===== config.mk =====
export PLATFORM = ihp-sg13g2
export DESIGN_NAME = csr_axil_slave
export DESIGN_NICKNAME = d
export VERILOG_FILES = /design/src/rtl/csr_axil_slave.sv
export SDC_FILE = /design/constraint.sdc
export NUM_CORES = 1
export LEC_CHECK = 0
export CAP_MARGIN = 20
export CORE_MARGIN = 20
export CORE_UTILIZATION = 45
export CTS_CLUSTER_DIAMETER = 100
export CTS_CLUSTER_SIZE = 5
export DETAILED_ROUTE_END_ITERATION = 10
export DONT_BUFFER_PORTS = 1
export SYNTH_ARGS = -nofsm -noshare
export SYNTH_HDL_FRONTEND = slang
export SYNTH_SLANG_ARGS = --single-unit

===== constraint.sdc =====
create_clock -name aclk -period 3.1 [get_ports aclk]
set_clock_uncertainty 0.1 [all_clocks]
set_input_delay 0.775 -clock aclk [delete_from_list [all_inputs] [get_ports aclk]]
set_output_delay 0.775 -clock aclk [all_outputs]
set_load 0.05 [all_outputs]

===== src/rtl/csr_axil_slave.sv =====
// AXI4-lite slave front-end for the CSR bank: joins AW/W, decodes byte addresses
// into word indices, issues one-cycle read/write strobes and holds B/R until accepted.
module csr_axil_slave #(
  parameter int CSR_ADDR_WIDTH = 8,
  parameter int CSR_DATA_WIDTH = 32,
  parameter int NB_REGS        = 16
) (
  input  logic                          aclk,
  input  logic                          aresetn,
  // write address
  input  logic                          awvalid,
  output logic                          awready,
  input  logic [CSR_ADDR_WIDTH-1:0]     awaddr,
  input  logic [1:0]                    awprot,
  // write data
  input  logic                          wvalid,
  output logic                          wready,
  input  logic [CSR_DATA_WIDTH-1:0]     wdata,
  input  logic [CSR_DATA_WIDTH/8-1:0]   wstrb,
  // write response
  output logic                          bvalid,
  input  logic                          bready,
  output logic [1:0]                    bresp,
  // read address
  input  logic                          arvalid,
  output logic                          arready,
  input  logic [CSR_ADDR_WIDTH-1:0]     araddr,
  input  logic [1:0]                    arprot,
  // read data
  output logic                          rvalid,
  input  logic                          rready,
  output logic [CSR_DATA_WIDTH-1:0]     rdata,
  output logic [1:0]                    rresp,
  // register bank side
  output logic                          reg_wen,
  output logic [$clog2(NB_REGS)-1:0]    reg_waddr,
  output logic [CSR_DATA_WIDTH-1:0]     reg_wdata,
  output logic [CSR_DATA_WIDTH/8-1:0]   reg_wstrb,
  output logic                          reg_ren,
  output logic [$clog2(NB_REGS)-1:0]    reg_raddr,
  input  logic [CSR_DATA_WIDTH-1:0]     reg_rdata
);

  localparam int STRB_W   = CSR_DATA_WIDTH / 8;
  localparam int IDX_W    = $clog2(NB_REGS);
  localparam int ADDR_LSB = $clog2(STRB_W);

  localparam logic [1:0] RESP_OKAY   = 2'b00;
  localparam logic [1:0] RESP_SLVERR = 2'b10;

  typedef enum logic [1:0] {W_IDLE, W_ACCESS, W_RESP} w_state_t;
  typedef enum logic [1:0] {R_IDLE, R_ACCESS, R_WAIT, R_RESP} r_state_t;

  function automatic logic addr_ok(input logic [CSR_ADDR_WIDTH-1:0] addr);
    logic [CSR_ADDR_WIDTH-1:0] word;
    word = addr >> ADDR_LSB;
    return 32'(word) < NB_REGS;
  endfunction

  function automatic logic [IDX_W-1:0] addr_idx(input logic [CSR_ADDR_WIDTH-1:0] addr);
    return IDX_W'(addr >> ADDR_LSB);
  endfunction

  w_state_t                  w_state;
  r_state_t                  r_state;
  logic                      live;
  logic                      aw_done, w_done, w_err, r_err;
  logic [CSR_ADDR_WIDTH-1:0] aw_addr_q;
  logic [CSR_DATA_WIDTH-1:0] w_data_q;
  logic [STRB_W-1:0]         w_strb_q;
  logic                      aw_hs, w_hs;
  logic [CSR_ADDR_WIDTH-1:0] waddr_sel;
  logic [CSR_DATA_WIDTH-1:0] wdata_sel;
  logic [STRB_W-1:0]         wstrb_sel;
  logic                      unused_prot;

  assign unused_prot = ^{awprot, arprot};

  // Held low through reset and set by the first edge that samples aresetn high.
  always_ff @(posedge aclk) begin
    if (!aresetn) live <= 1'b0;
    else          live <= 1'b1;
  end

  // NOTE: readies are decoded from state, not registered, so they drop in the
  // same cycle the FSM leaves idle and a second beat can never be accepted.
  assign awready = live && (w_state == W_IDLE) && !aw_done;
  assign wready  = live && (w_state == W_IDLE) && !w_done;
  assign arready = live && (r_state == R_IDLE);

  assign aw_hs = awvalid && awready;
  assign w_hs  = wvalid && wready;

  // A beat arriving in the joining cycle is used directly, otherwise the held copy.
  assign waddr_sel = aw_done ? aw_addr_q : awaddr;
  assign wdata_sel = w_done  ? w_data_q  : wdata;
  assign wstrb_sel = w_done  ? w_strb_q  : wstrb;

  // NOTE: sequential state uses non-blocking assignments only, so every block
  // sees the pre-edge value of every register regardless of evaluation order.
  always_ff @(posedge aclk) begin
    if (!aresetn) begin
      // NOTE: the holding registers are cleared too; they are few and a defined
      // value keeps the bank-side ports at 0 after reset.
      w_state   <= W_IDLE;
      aw_done   <= 1'b0;
      w_done    <= 1'b0;
      aw_addr_q <= '0;
      w_data_q  <= '0;
      w_strb_q  <= '0;
      w_err     <= 1'b0;
      reg_wen   <= 1'b0;
      reg_waddr <= '0;
      reg_wdata <= '0;
      reg_wstrb <= '0;
      bvalid    <= 1'b0;
      bresp     <= RESP_OKAY;
    end else begin
      reg_wen <= 1'b0;
      case (w_state)
        W_IDLE: begin
          if (aw_hs) begin
            aw_done   <= 1'b1;
            aw_addr_q <= awaddr;
          end
          if (w_hs) begin
            w_done   <= 1'b1;
            w_data_q <= wdata;
            w_strb_q <= wstrb;
          end
          if ((aw_done || aw_hs) && (w_done || w_hs)) begin
            aw_done   <= 1'b0;
            w_done    <= 1'b0;
            reg_wen   <= addr_ok(waddr_sel);
            reg_waddr <= addr_idx(waddr_sel);
            reg_wdata <= wdata_sel;
            reg_wstrb <= wstrb_sel;
            w_err     <= !addr_ok(waddr_sel);
            w_state   <= W_ACCESS;
          end
        end
        W_ACCESS: begin
          bvalid  <= 1'b1;
          bresp   <= w_err ? RESP_SLVERR : RESP_OKAY;
          w_state <= W_RESP;
        end
        W_RESP: begin
          if (bready) begin
            bvalid  <= 1'b0;
            w_state <= W_IDLE;
          end
        end
        default: w_state <= W_IDLE;
      endcase
    end
  end

  always_ff @(posedge aclk) begin
    if (!aresetn) begin
      r_state   <= R_IDLE;
      r_err     <= 1'b0;
      reg_ren   <= 1'b0;
      reg_raddr <= '0;
      rvalid    <= 1'b0;
      rdata     <= '0;
      rresp     <= RESP_OKAY;
    end else begin
      reg_ren <= 1'b0;
      case (r_state)
        R_IDLE: begin
          if (arvalid) begin
            reg_ren   <= addr_ok(araddr);
            reg_raddr <= addr_idx(araddr);
            r_err     <= !addr_ok(araddr);
            r_state   <= R_ACCESS;
          end
        end
        R_ACCESS: r_state <= R_WAIT;
        // The bank answers one cycle after the strobe, i.e. during this state.
        R_WAIT: begin
          rdata   <= r_err ? '0 : reg_rdata;
          rresp   <= r_err ? RESP_SLVERR : RESP_OKAY;
          rvalid  <= 1'b1;
          r_state <= R_RESP;
        end
        R_RESP: begin
          if (rready) begin
            rvalid  <= 1'b0;
            r_state <= R_IDLE;
          end
        end
        default: r_state <= R_IDLE;
      endcase
    end
  end

endmodule


==> results.sh, run 1 <==
export IMPL_slew_at_the_pin_with_the_worst_max_slew_slack_ps=491
export IMPL_hold_path_depth=2
export IMPL_final_fill_count=1407
export IMPL_status="complete, but fails checks"
export IMPL_fmax_ghz=0.489
export IMPL_tns_ps=0
export IMPL_chipWidth_microns=203
export IMPL_final_antenna_net_count=0
export IMPL_avg_vias_per_cell=5.45
export IMPL_failed_checks="fanout limit"
export IMPL_critical_path_max_stage_delay_ps=390
export IMPL_power_clock_fraction_pct=42.8
export IMPL_post_dp_hpwl_microns=18200
export IMPL_critical_path_max_fanout=5
export IMPL_remaining_drc_errors=0
export IMPL_detail_route_first_pass_iterations=4
export IMPL_hold_path_startpoint="w_err$_SDFFE_PN0P_"
export IMPL_maxCapViolCount=0
export IMPL_maximum_number_of_pins_on_one_net_before_global_route_repair=50
export IMPL_regArea_sq_um=6520
export IMPL_grt_first_pass_wirelength_microns=35200
export IMPL_worst_slew_margin_rel_pct=80.4
export IMPL_cts_hold_fix_bufs=0
export IMPL_antenna_found_initial=0
export IMPL_postLayoutCoreUtil_pct=55.0
export IMPL_post_drt_wl_per_cell_microns=27.2
export IMPL_synth_yosys_warnings=1
export IMPL_post_synth_inst_count=668
export IMPL_setup_worst_path_class="reg -> out"
export IMPL_die_area_sq_um=41400
export IMPL_worstSetupStartpoint="w_state[0]$_SDFFE_PN0P_"
export IMPL_yosys_area_top_type="dfrbpq_1"
export IMPL_timing_critical_path_cells="nor2_2 > nand2_1 > nor2_1"
export IMPL_min_path_type="reg -> reg"
export IMPL_reg2regPathDepth=7
export IMPL_vdd_ir_drop_worst_v=0.00327
export IMPL_setup_viol_count_final=0
export IMPL_post_synth_main_area_contributors="dfrbpq_1, and2_1, mux2_1, a21oi_1, nor3_2"
export IMPL_cp_data_required_time_ps=2220
export IMPL_cts_num_sinks=133
export IMPL_starting_utilization_of_the_core_area_pct=46.4
export IMPL_row_count=42
export IMPL_ios=182
export IMPL_grt_setup_unrepaired="false"
export IMPL_postCtsResizedCells=0
export IMPL_power_switching_share_pct=18.7
export IMPL_num_tap_cells=0
export IMPL_worst_setup_path_start_kind="flop"
export IMPL_die_height_microns=203
export IMPL_detailroute_via_count=4681
export IMPL_clock_tree_buffer_depth=3
export IMPL_mean_instance_size_in_the_synthesized_netlist_sq_um=18.0
export IMPL_cts_htree_levels=5
export IMPL_final_design_area_no_fill_sq_um=14200
export IMPL_post_cts_setup_buffers=0
export IMPL_layout_drive_gt1_share_pct=11.2
export IMPL_tritoncts_clock_tree="built"
export IMPL_finalNetCount=951
export IMPL_switchingPower_mw=0.943
export IMPL_worst_setup_ep_type="primary output"
export IMPL_pnr_worst_setup_slack_ps=1050
export IMPL_cp_data_arrival_time_ps=1170
export IMPL_final_period_utilization_pct=66.0
export IMPL_drt_total_wl_microns=23300
export IMPL_clk_latency_ps=360
export IMPL_drv_fanout=1
export IMPL_synth_area_sq_um=12000
export IMPL_drt_first_iter_violations=156
export IMPL_cts_made_buffers=49
export IMPL_gpl_final_weighted_congestion=0.564
export IMPL_synth_seq_area_share_pct=54.2
export IMPL_first_global_vias=4882
export IMPL_worst_r2r_startpoint="live$_DFF_P_"
export IMPL_cellInternalPower_mw=4.10
export IMPL_antenna_diode_count=0
export IMPL_ys_ff_latch=133
export IMPL_proportion_of_power_drawn_by_flip_flops_and_latches_pct=51.6
export IMPL_report_final_hold_viol_count=0
export IMPL_holdPathEnd="w_err$_SDFFE_PN0P_"
export IMPL_drv_slew=0
export IMPL_multi_input_area_sq_um=4580
export IMPL_period_minus_slack_ps=2050
export IMPL_timing_critical_path_slowest_stage_cell="nor2_1"
export IMPL_clk_root_buffer_cell="buf_8"
export IMPL_share_of_the_synthesized_area_in_the_top_cell_type_pct=54.2
export IMPL_cellLeakagePower_nw=812
export IMPL_combinationalPowerShare_pct=5.7
export IMPL_fin_worst_hold_slack_ps=211
export IMPL_powerDensity_nw_per_um2=354
export IMPL_reg2reg_to="reg_wdata[20]$_SDFFE_PN0P_"
export IMPL_detailed_place_area_sq_um=12700
export IMPL_floorplan_core_area_sq_um=25900
export IMPL_io_buffers=0
export IMPL_post_synth_num_cell_types=29
export IMPL_place_worst_setup_slack_ps=855
export IMPL_rrSetupSlack_ps=1390
export IMPL_globalRouteTotalUtil_pct=7.48
export IMPL_clkTransAtPathRegs_ps=20
export IMPL_syn_to_final_growth_pct=18.6
export IMPL_grt_overflow_total=0
-- power by group through the flow --
stage | clock network [mW] | logic (mW) | registers, mW
3_3_place_gp | 0 | 0.271 | 2.62
3_5_place_dp | 0 | 0.281 | 2.62
5_1_grt | 2.27 | 0.321 | 2.61
2_1_floorplan | 0 | 0.264 | 2.60
6_report | 2.16 | 0.286 | 2.60
4_1_cts | 2.19 | 0.285 | 2.61
-- cells in the final DEF, fill, tap and decap left out, types with 14 or more instances in the layout --
cell type and instances:
a21oi_1 81, buf_8 33, nand2_1 14, dfrbpq_1 133
inv_1 39, nor2_1 78, and2_1 127, nor3_1 37
mux2_1 45, buf_1 54, tiehi 133, nor3_2 40
buf_16 16
-- logic make-up after synthesis --
family | Yosys count | share of synthesized area (%)
other | 2 | 0.121
flip-flops | 133 | 54.2
buffers and inverters | 89 | 7.46
AO/OA/AOI/OAI | 86 | 6.60
multiplexers | 45 | 6.80
AND/OR/NAND/NOR | 313 | 24.8
-- how the worst max path moves through the flow --
stage	to	slack, ps	cells past startpoint
3_5_place_dp	reg_wdata[20]$_SDFFE_PN0P_	850	7
6_report	awready	1050	3
5_1_grt	wready	980	3
3_3_place_gp	reg_wdata[20]$_SDFFE_PN0P_	950	7
2_1_floorplan	wready	1470	3
4_1_cts	awready	1030	3
-- flip-flops by register name, summed over array words and instances (netlist names), 2 cells and up --
signal,cells
rdata,32
r_state,2
reg_raddr,4
reg_wdata,32
w_state,2
aw_addr_q,6
reg_waddr,4
w_strb_q,4
w_data_q,32
reg_wstrb,4
-- routing by layer --
metal / global-route usage, % / wire length (microns)
Metal3: 12.1 / 10500
Metal5: 0 / 2
Metal2: 18.5 / 12600
Metal4: 0.0212 / 232
-- Yosys cell counts --
master,instances
buf_2,9
and2_1,127
or2_1,2
nand4_1,2
nor2b_1,1
buf_8,10
dfrbpq_1,133
nand2b_1,4
nand3_1,4
tielo,1
nor2_1,78
nor2_2,2
buf_16,3
and3_1,1
inv_2,1
tiehi,1
a221oi_1,2
nor3_1,37
a22oi_1,1
a21oi_1,81
nand2_1,14
buf_4,2
nor4_1,1
mux2_1,45
inv_4,1
nor3_2,40
o21ai_1,2
inv_1,34
buf_1,29
-- critical path, delay by kind of cell, from the launching register on --
family / cells / cell delay [ps]
DFF: 1 / 210
and+or+nand+nor: 3 / 600
-- layout make-up --
type / count / area share, %
clock buffers: 49 / 10.6
multi-input cells: 444 / 32.2
clock inverters: 5 / 0.191
tie cells: 135 / 6.88
inverters: 36 / 1.43
repair buffers: 57 / 3.02
flip-flops and latches: 133 / 45.7
-- through the flow --
| stage | cells | power [mW] |
|---|---|---|
| 2_1_floorplan | 801 | 2.86 |
| 3_3_place_gp | 805 | 2.89 |
| 3_5_place_dp | 805 | 2.90 |
| 4_1_cts | 859 | 5.08 |
| 5_1_grt | 859 | 5.21 |
| 6_report | 859 | 5.05 |
No activity file was read; power rests on OpenSTA's default activity.
==> run 2, diff against run 1 <==
--- a/config.mk
+++ b/config.mk
@@ -5,6 +5,7 @@
 export SDC_FILE = /design/constraint.sdc
 export NUM_CORES = 1
 export LEC_CHECK = 0
+export ABC_AREA = 1
 export CAP_MARGIN = 20
 export CORE_MARGIN = 20
 export CORE_UTILIZATION = 45
==> constraint.sdc (replaced) <==
create_clock -name aclk -period 1.7 [get_ports aclk]
set_clock_uncertainty 0.1 [all_clocks]
set_input_delay 0.425 -clock aclk [delete_from_list [all_inputs] [get_ports aclk]]
set_output_delay 0.425 -clock aclk [all_outputs]
set_load 0.05 [all_outputs]
==> run 2 against run 1 <==
Against the previous run:
- the flow still finishes with violations (fanout limit)
- sequential power increased by 85%
- final area decreased by 0.25%
- flip-flop and latch count unchanged
- core utilization increased by 0.35 points
- register-to-register slack got worse by 1200 ps
- hold slack got worse by 190 ps
- clock power increased by 81%
- largest cell class unchanged
- highest routed layer is now Metal4
==> results.sh, run 2 <==
export IMPL_status="complete, but fails checks"
export IMPL_failed_checks="fanout limit"
export IMPL_vdd_ir_drop_worst_v=0.00841
export IMPL_cp_data_required_time_ps=1170
export IMPL_detailed_place_area_sq_um=12700
export IMPL_power_clock_fraction_pct=41.6
export IMPL_maximum_number_of_pins_on_one_net_before_global_route_repair=94
export IMPL_powerDensity_nw_per_um2=661
export IMPL_total_power_mw=9.39
export IMPL_first_global_vias=5041
export IMPL_count_leader_synth="dfrbpq_1"
export IMPL_fin_cells=896
export IMPL_floorplan_core_area_sq_um=25700
export IMPL_clock_tree_buffer_depth=3
export IMPL_grt_first_pass_wirelength_microns=35500
export IMPL_min_path_type="in -> reg"
export IMPL_cts_num_sinks=133
export IMPL_timing_critical_path_cells="nor2_2 > nand2_2 > nor2_1 > buf_4"
export IMPL_switchingPower_mw=1.78
export IMPL_fmax_ghz=0.636
export IMPL_critical_path_max_stage_delay_ps=220
export IMPL_placedCellCount=841
export IMPL_chipWidth_microns=202
export IMPL_timing_critical_path_slowest_stage_cell="dfrbpq_1"
export IMPL_post_synth_main_area_contributors="dfrbpq_1, a21oi_1, nor2_1, nand2b_2, nor2b_2"
export IMPL_post_synth_num_cell_types=26
export IMPL_final_period_utilization_pct=92.5
export IMPL_yosys_area_top_type="dfrbpq_1"
export IMPL_setup_viol_count_final=0
export IMPL_cellLeakagePower_nw=803
export IMPL_post_synth_inst_count=693
export IMPL_clkTransAtPathRegs_ps=20
export IMPL_mean_instance_size_in_the_synthesized_netlist_sq_um=17.1
export IMPL_cellInternalPower_mw=7.61
export IMPL_dominant_synthesized_flop_cell="dfrbpq_1"
export IMPL_clk_latency_ps=370
export IMPL_share_of_the_synthesized_area_in_the_top_cell_type_pct=55.1
export IMPL_layout_drive_gt1_share_pct=17.0
export IMPL_io_buffers=0
export IMPL_drt_total_wl_microns=23200
export IMPL_report_final_hold_viol_count=0
export IMPL_slew_at_the_pin_with_the_worst_max_slew_slack_ps=296
export IMPL_num_tap_cells=0
export IMPL_detailroute_via_count=4992
export IMPL_post_dp_hpwl_microns=18000
export IMPL_ios=182
export IMPL_remaining_drc_errors=0
export IMPL_tns_ps=0
export IMPL_gpl_final_weighted_congestion=0.566
export IMPL_cts_htree_levels=5
export IMPL_globalRouteTotalUtil_pct=7.54
export IMPL_avg_vias_per_cell=5.57
export IMPL_synth_seq_area_share_pct=55.1
export IMPL_regArea_sq_um=6520
export IMPL_netlist_top_cells_count="dfrbpq_1, a21oi_1, nor2_1"
export IMPL_setup_worst_path_class="reg -> out"
export IMPL_grt_setup_unrepaired="false"
export IMPL_worst_setup_ep_type="primary output"
export IMPL_drt_first_iter_violations=213
export IMPL_final_design_area_no_fill_sq_um=14200
export IMPL_critical_path_max_fanout=5
export IMPL_ys_ff_latch=133
export IMPL_cts_hold_fix_bufs=0
export IMPL_maxCapViolCount=0
export IMPL_die_height_microns=202
export IMPL_starting_utilization_of_the_core_area_pct=46.0
export IMPL_drv_slew=0
export IMPL_worst_slew_margin_rel_pct=88.2
export IMPL_worst_path_buf_inv=1
export IMPL_drv_fanout=1
export IMPL_post_drt_wl_per_cell_microns=25.9
export IMPL_row_count=42
export IMPL_crit_path_leading_delay_family="simple AND/OR/NAND/NOR gates"
export IMPL_tritoncts_clock_tree="built"
export IMPL_period_minus_slack_ps=1570
export IMPL_combinationalPowerShare_pct=7.0
export IMPL_synth_yosys_warnings=1
export IMPL_largestRegisters="rdata (32), reg_wdata (32), w_data_q (32)"
export IMPL_layout_common_cells="dfrbpq_1, tiehi, a21oi_1"
export IMPL_antenna_found_initial=0
export IMPL_antenna_diode_count=0
export IMPL_syn_to_final_growth_pct=20.2
export IMPL_cp_data_arrival_time_ps=1050
export IMPL_die_area_sq_um=40800
export IMPL_finalNetCount=988
export IMPL_final_antenna_net_count=0
export IMPL_worst_setup_path_start_kind="flop"
export IMPL_synth_area_sq_um=11800
export IMPL_cts_made_buffers=49
export IMPL_detail_route_first_pass_iterations=4
export IMPL_clk_root_buffer_cell="buf_8"
export IMPL_proportion_of_power_drawn_by_flip_flops_and_latches_pct=51.3
export IMPL_power_switching_share_pct=19.0
export IMPL_final_fill_count=1425
export IMPL_grt_overflow_total=0
export IMPL_multi_input_area_sq_um=4250
## run 2: changes by cell type after synthesis, moves of 13 or more
cell / previous run / this run
and2_1: 127 / 2
o21ai_1: 2 / 50
mux2_1: 45 / 0
nand3_1: 4 / 43
nor2b_2: 0 / 39
nor3_2: 40 / 1
nand2b_2: 0 / 38
a22oi_1: 1 / 32
nand2_1: 14 / 44
nor3_1: 37 / 8
inv_1: 34 / 56
a21oi_1: 81 / 94
## run 2: power by group through the flow
stage / registers [mW] / clock network (mW) / logic (mW)
2_1_floorplan: 4.81 / 0 / 0.582
3_3_place_gp: 4.85 / 0 / 0.625
3_5_place_dp: 4.86 / 0 / 0.649
4_1_cts: 4.83 / 3.98 / 0.653
5_1_grt: 4.84 / 4.14 / 0.738
6_report: 4.82 / 3.91 / 0.661
## run 2: worst paths after layout
check	startpoint	endpoint	slack, ps	depth (start not counted)
worst max-delay path	w_state[1]$_SDFFE_PN0P_	wready	130	4
worst min-delay path	aresetn	live$_DFF_P_	20	0
worst max register to register	w_state[1]$_SDFFE_PN0P_	reg_wdata[31]$_SDFFE_PN0P_	180	10
worst min register to register	r_err$_SDFFE_PN0P_	r_err$_SDFFE_PN0P_	200	2
## run 2: final cells by class
class,instances,share of cell area [%]
Sequential cell,133,45.9
Multi-Input combinational cell,446,29.9
Clock buffer,49,10.6
Tie cell,135,6.90
Timing Repair Buffer,71,4.38
Inverter,57,2.20
Clock inverter,5,0.192
## run 2: metrics by stage
step	hold slack, ps	utilization [%]	worst slack (ps)
final	19.0	55.3	128
after global routing	32.3	55.3	9.42
after CTS	57.2	55.3	32.6
after detailed placement	205	49.3	111
after global placement	200	49.3	203
after floorplan	181	-	311
## run 2: cells by family (layout without fill, tap and decap cells)
| family | Yosys count | in the layout | synth area share, % |
|---|---|---|---|
| other cells | 2 | 135 | 0.123 |
| buf+inv | 112 | 182 | 8.83 |
| simple gates | 270 | 270 | 21.9 |
| compound gates | 176 | 176 | 14.0 |
| flops | 133 | 133 | 55.1 |
## run 2: per-layer routing
layer,vias up,global-route usage (%),routed length [microns]
Metal3,107,11.7,9990
Metal2,2235,19.2,12500
Metal4,0,0.129,656
Metal5,-,0,0
Metal1,2650,-,-
## run 2: what timing repair did
| action | CTS | global route |
|---|---|---|
| setup buffers | 0 | 1 |
| gates resized for setup | 0 | 3 |
| setup endpoints to repair | 0 | 10 |
==> run 3, diff against run 2 <==
--- a/config.mk
+++ b/config.mk
@@ -8,11 +8,12 @@
 export ABC_AREA = 1
 export CAP_MARGIN = 20
 export CORE_MARGIN = 20
-export CORE_UTILIZATION = 45
+export CORE_UTILIZATION = 46
 export CTS_CLUSTER_DIAMETER = 100
 export CTS_CLUSTER_SIZE = 5
 export DETAILED_ROUTE_END_ITERATION = 10
 export DONT_BUFFER_PORTS = 1
+export PLACE_DENSITY = 0.66
 export SYNTH_ARGS = -nofsm -noshare
 export SYNTH_HDL_FRONTEND = slang
 export SYNTH_SLANG_ARGS = --single-unit
==> run 3 against run 2 <==
Against the previous run:
- clock power hardly changed
- the run still ends with fanout limit unresolved
- highest routed layer unchanged
- critical path type unchanged
- final area is 0.40% lower
- largest power group unchanged
- wire length is 3.2% higher
- combinational power is 0.9% lower
- first-iteration DRC count is 8.9% lower
- register-to-register slack hardly changed
- global-route usage is 0.51 points higher
- critical path depth stayed put
- sequential power hardly changed
==> results.sh, run 3 (synthesis results as in run 2) <==
export IMPL_status="complete, but fails checks"
export IMPL_failed_checks="fanout limit"
export IMPL_post_dp_hpwl_microns=18300
export IMPL_post_cts_setup_buffers=0
export IMPL_reg2regPathDepth=8
export IMPL_num_tap_cells=0
export IMPL_clkTransAtPathRegs_ps=20
export IMPL_die_height_microns=200
export IMPL_worst_slew_margin_rel_pct=87.5
export IMPL_remaining_drc_errors=0
export IMPL_power_switching_share_pct=19.1
export IMPL_drv_fanout=1
export IMPL_worst_r2r_startpoint="w_state[1]$_SDFFE_PN0P_"
export IMPL_period_minus_slack_ps=1610
export IMPL_combinationalPowerShare_pct=7.0
export IMPL_cp_data_arrival_time_ps=1080
export IMPL_floorplan_core_area_sq_um=24800
export IMPL_cts_made_buffers=49
export IMPL_antenna_found_initial=0
export IMPL_detail_route_first_pass_iterations=4
export IMPL_syn_to_final_growth_pct=19.7
export IMPL_drt_first_iter_violations=194
export IMPL_post_drt_wl_per_cell_microns=26.8
export IMPL_layout_common_cells="dfrbpq_1, tiehi, a21oi_1"
export IMPL_fmax_ghz=0.621
export IMPL_drv_slew=0
export IMPL_setup_viol_count_final=0
export IMPL_rrSetupSlack_ps=180
export IMPL_clk_root_buffer_cell="buf_8"
export IMPL_proportion_of_power_drawn_by_flip_flops_and_latches_pct=51.3
export IMPL_grt_setup_unrepaired="false"
export IMPL_postCtsResizedCells=0
export IMPL_die_area_sq_um=40100
export IMPL_maxCapViolCount=0
export IMPL_cts_num_sinks=133
export IMPL_ios=182
export IMPL_grt_first_pass_wirelength_microns=36400
export IMPL_largestRegisters="rdata (32), reg_wdata (32), w_data_q (32)"
export IMPL_total_power_mw=9.39
export IMPL_slew_at_the_pin_with_the_worst_max_slew_slack_ps=314
export IMPL_worst_setup_path_start_kind="flop"
export IMPL_antenna_diode_count=0
export IMPL_final_period_utilization_pct=94.7
export IMPL_drt_total_wl_microns=23900
export IMPL_clk_latency_ps=370
export IMPL_gpl_final_weighted_congestion=0.518
export IMPL_avg_vias_per_cell=5.60
export IMPL_critical_path_max_fanout=5
export IMPL_clock_tree_buffer_depth=3
export IMPL_finalNetCount=986
export IMPL_final_antenna_net_count=0
export IMPL_reg2reg_to="reg_wdata[6]$_SDFFE_PN0P_"
export IMPL_tns_ps=0
export IMPL_switchingPower_mw=1.79
export IMPL_first_global_vias=5218
export IMPL_cellLeakagePower_nw=760
export IMPL_min_path_type="in -> reg"
export IMPL_setup_worst_path_class="reg -> out"
export IMPL_cellInternalPower_mw=7.60
export IMPL_grt_overflow_total=0
export IMPL_vdd_ir_drop_worst_v=0.00571
export IMPL_cp_data_required_time_ps=1170
export IMPL_starting_utilization_of_the_core_area_pct=47.7
export IMPL_worst_setup_ep_type="primary output"
export IMPL_power_clock_fraction_pct=41.7
export IMPL_powerDensity_nw_per_um2=664
export IMPL_maximum_number_of_pins_on_one_net_before_global_route_repair=94
export IMPL_report_final_hold_viol_count=0
export IMPL_tritoncts_clock_tree="built"
export IMPL_worstSetupStartpoint="w_state[1]$_SDFFE_PN0P_"
export IMPL_io_buffers=0
export IMPL_row_count=41
export IMPL_cts_hold_fix_bufs=0
export IMPL_globalRouteTotalUtil_pct=8.05
export IMPL_detailroute_via_count=5005
export IMPL_layout_drive_gt1_share_pct=16.8
export IMPL_endpoint="awready"
export IMPL_chipWidth_microns=200
export IMPL_cts_htree_levels=5
-- run 3: worst max-delay path, stage by stage (launching register included) --
cell,delay [ps]
dfrbpq_1,220
nor2_2,100
nand2_2,100
nor2_1,70
buf_1,230
-- run 3: power by group through the flow --
stage	clock network [mW]	logic (mW)	registers [mW]
4_1_cts	3.97	0.649	4.83
2_1_floorplan	0	0.582	4.81
5_1_grt	4.14	0.733	4.84
3_5_place_dp	0	0.642	4.86
3_3_place_gp	0	0.616	4.85
6_report	3.92	0.655	4.82
-- run 3: metrics by stage --
step / std cells / util, % / area [sq um] / setup slack [ps] / hold slack, ps
after floorplan: 826 / - / 12800 / 311 / 181
after global placement: 840 / 50.9 / 12600 / 185 / 193
after detailed placement: 840 / 50.9 / 12600 / 125 / 204
after CTS: 894 / 57.1 / 14200 / 25.3 / 51.9
after global routing: 894 / 57.1 / 14200 / 5.86 / 46.0
final: 894 / 57.1 / 14200 / 90.8 / 16.1
-- run 3: area by class of cell --
cell class	count	area, sq um
multi-input combinational	446	4250
clock buffer	49	1500
fill	1309	10600
timing repair buffer	69	566
clock inverter	5	27.2
inverter	57	312
sequential	133	6520
tie	135	980
-- run 3: worst min path at each step --
stage                  startpoint                   endpoint  depth (start not counted)
6_report                  aresetn               live$_DFF_P_                          0
3_5_place_dp   r_err$_SDFFE_PN0P_         r_err$_SDFFE_PN0P_                          2
3_3_place_gp   r_err$_SDFFE_PN0P_         r_err$_SDFFE_PN0P_                          2
4_1_cts                 wdata[28]  w_data_q[28]$_SDFFE_PN0P_                          2
2_1_floorplan  r_err$_SDFFE_PN0P_         r_err$_SDFFE_PN0P_                          2
5_1_grt                 wdata[28]  w_data_q[28]$_SDFFE_PN0P_                          2
-- run 3: metal layers --
metal | wire (microns) | GRT usage [%] | up-vias
Metal5 | 0 | 0 | -
Metal1 | - | - | 2649
Metal3 | 10200 | 12.4 | 92
Metal4 | 305 | 0 | 0
Metal2 | 13400 | 20.7 | 2264
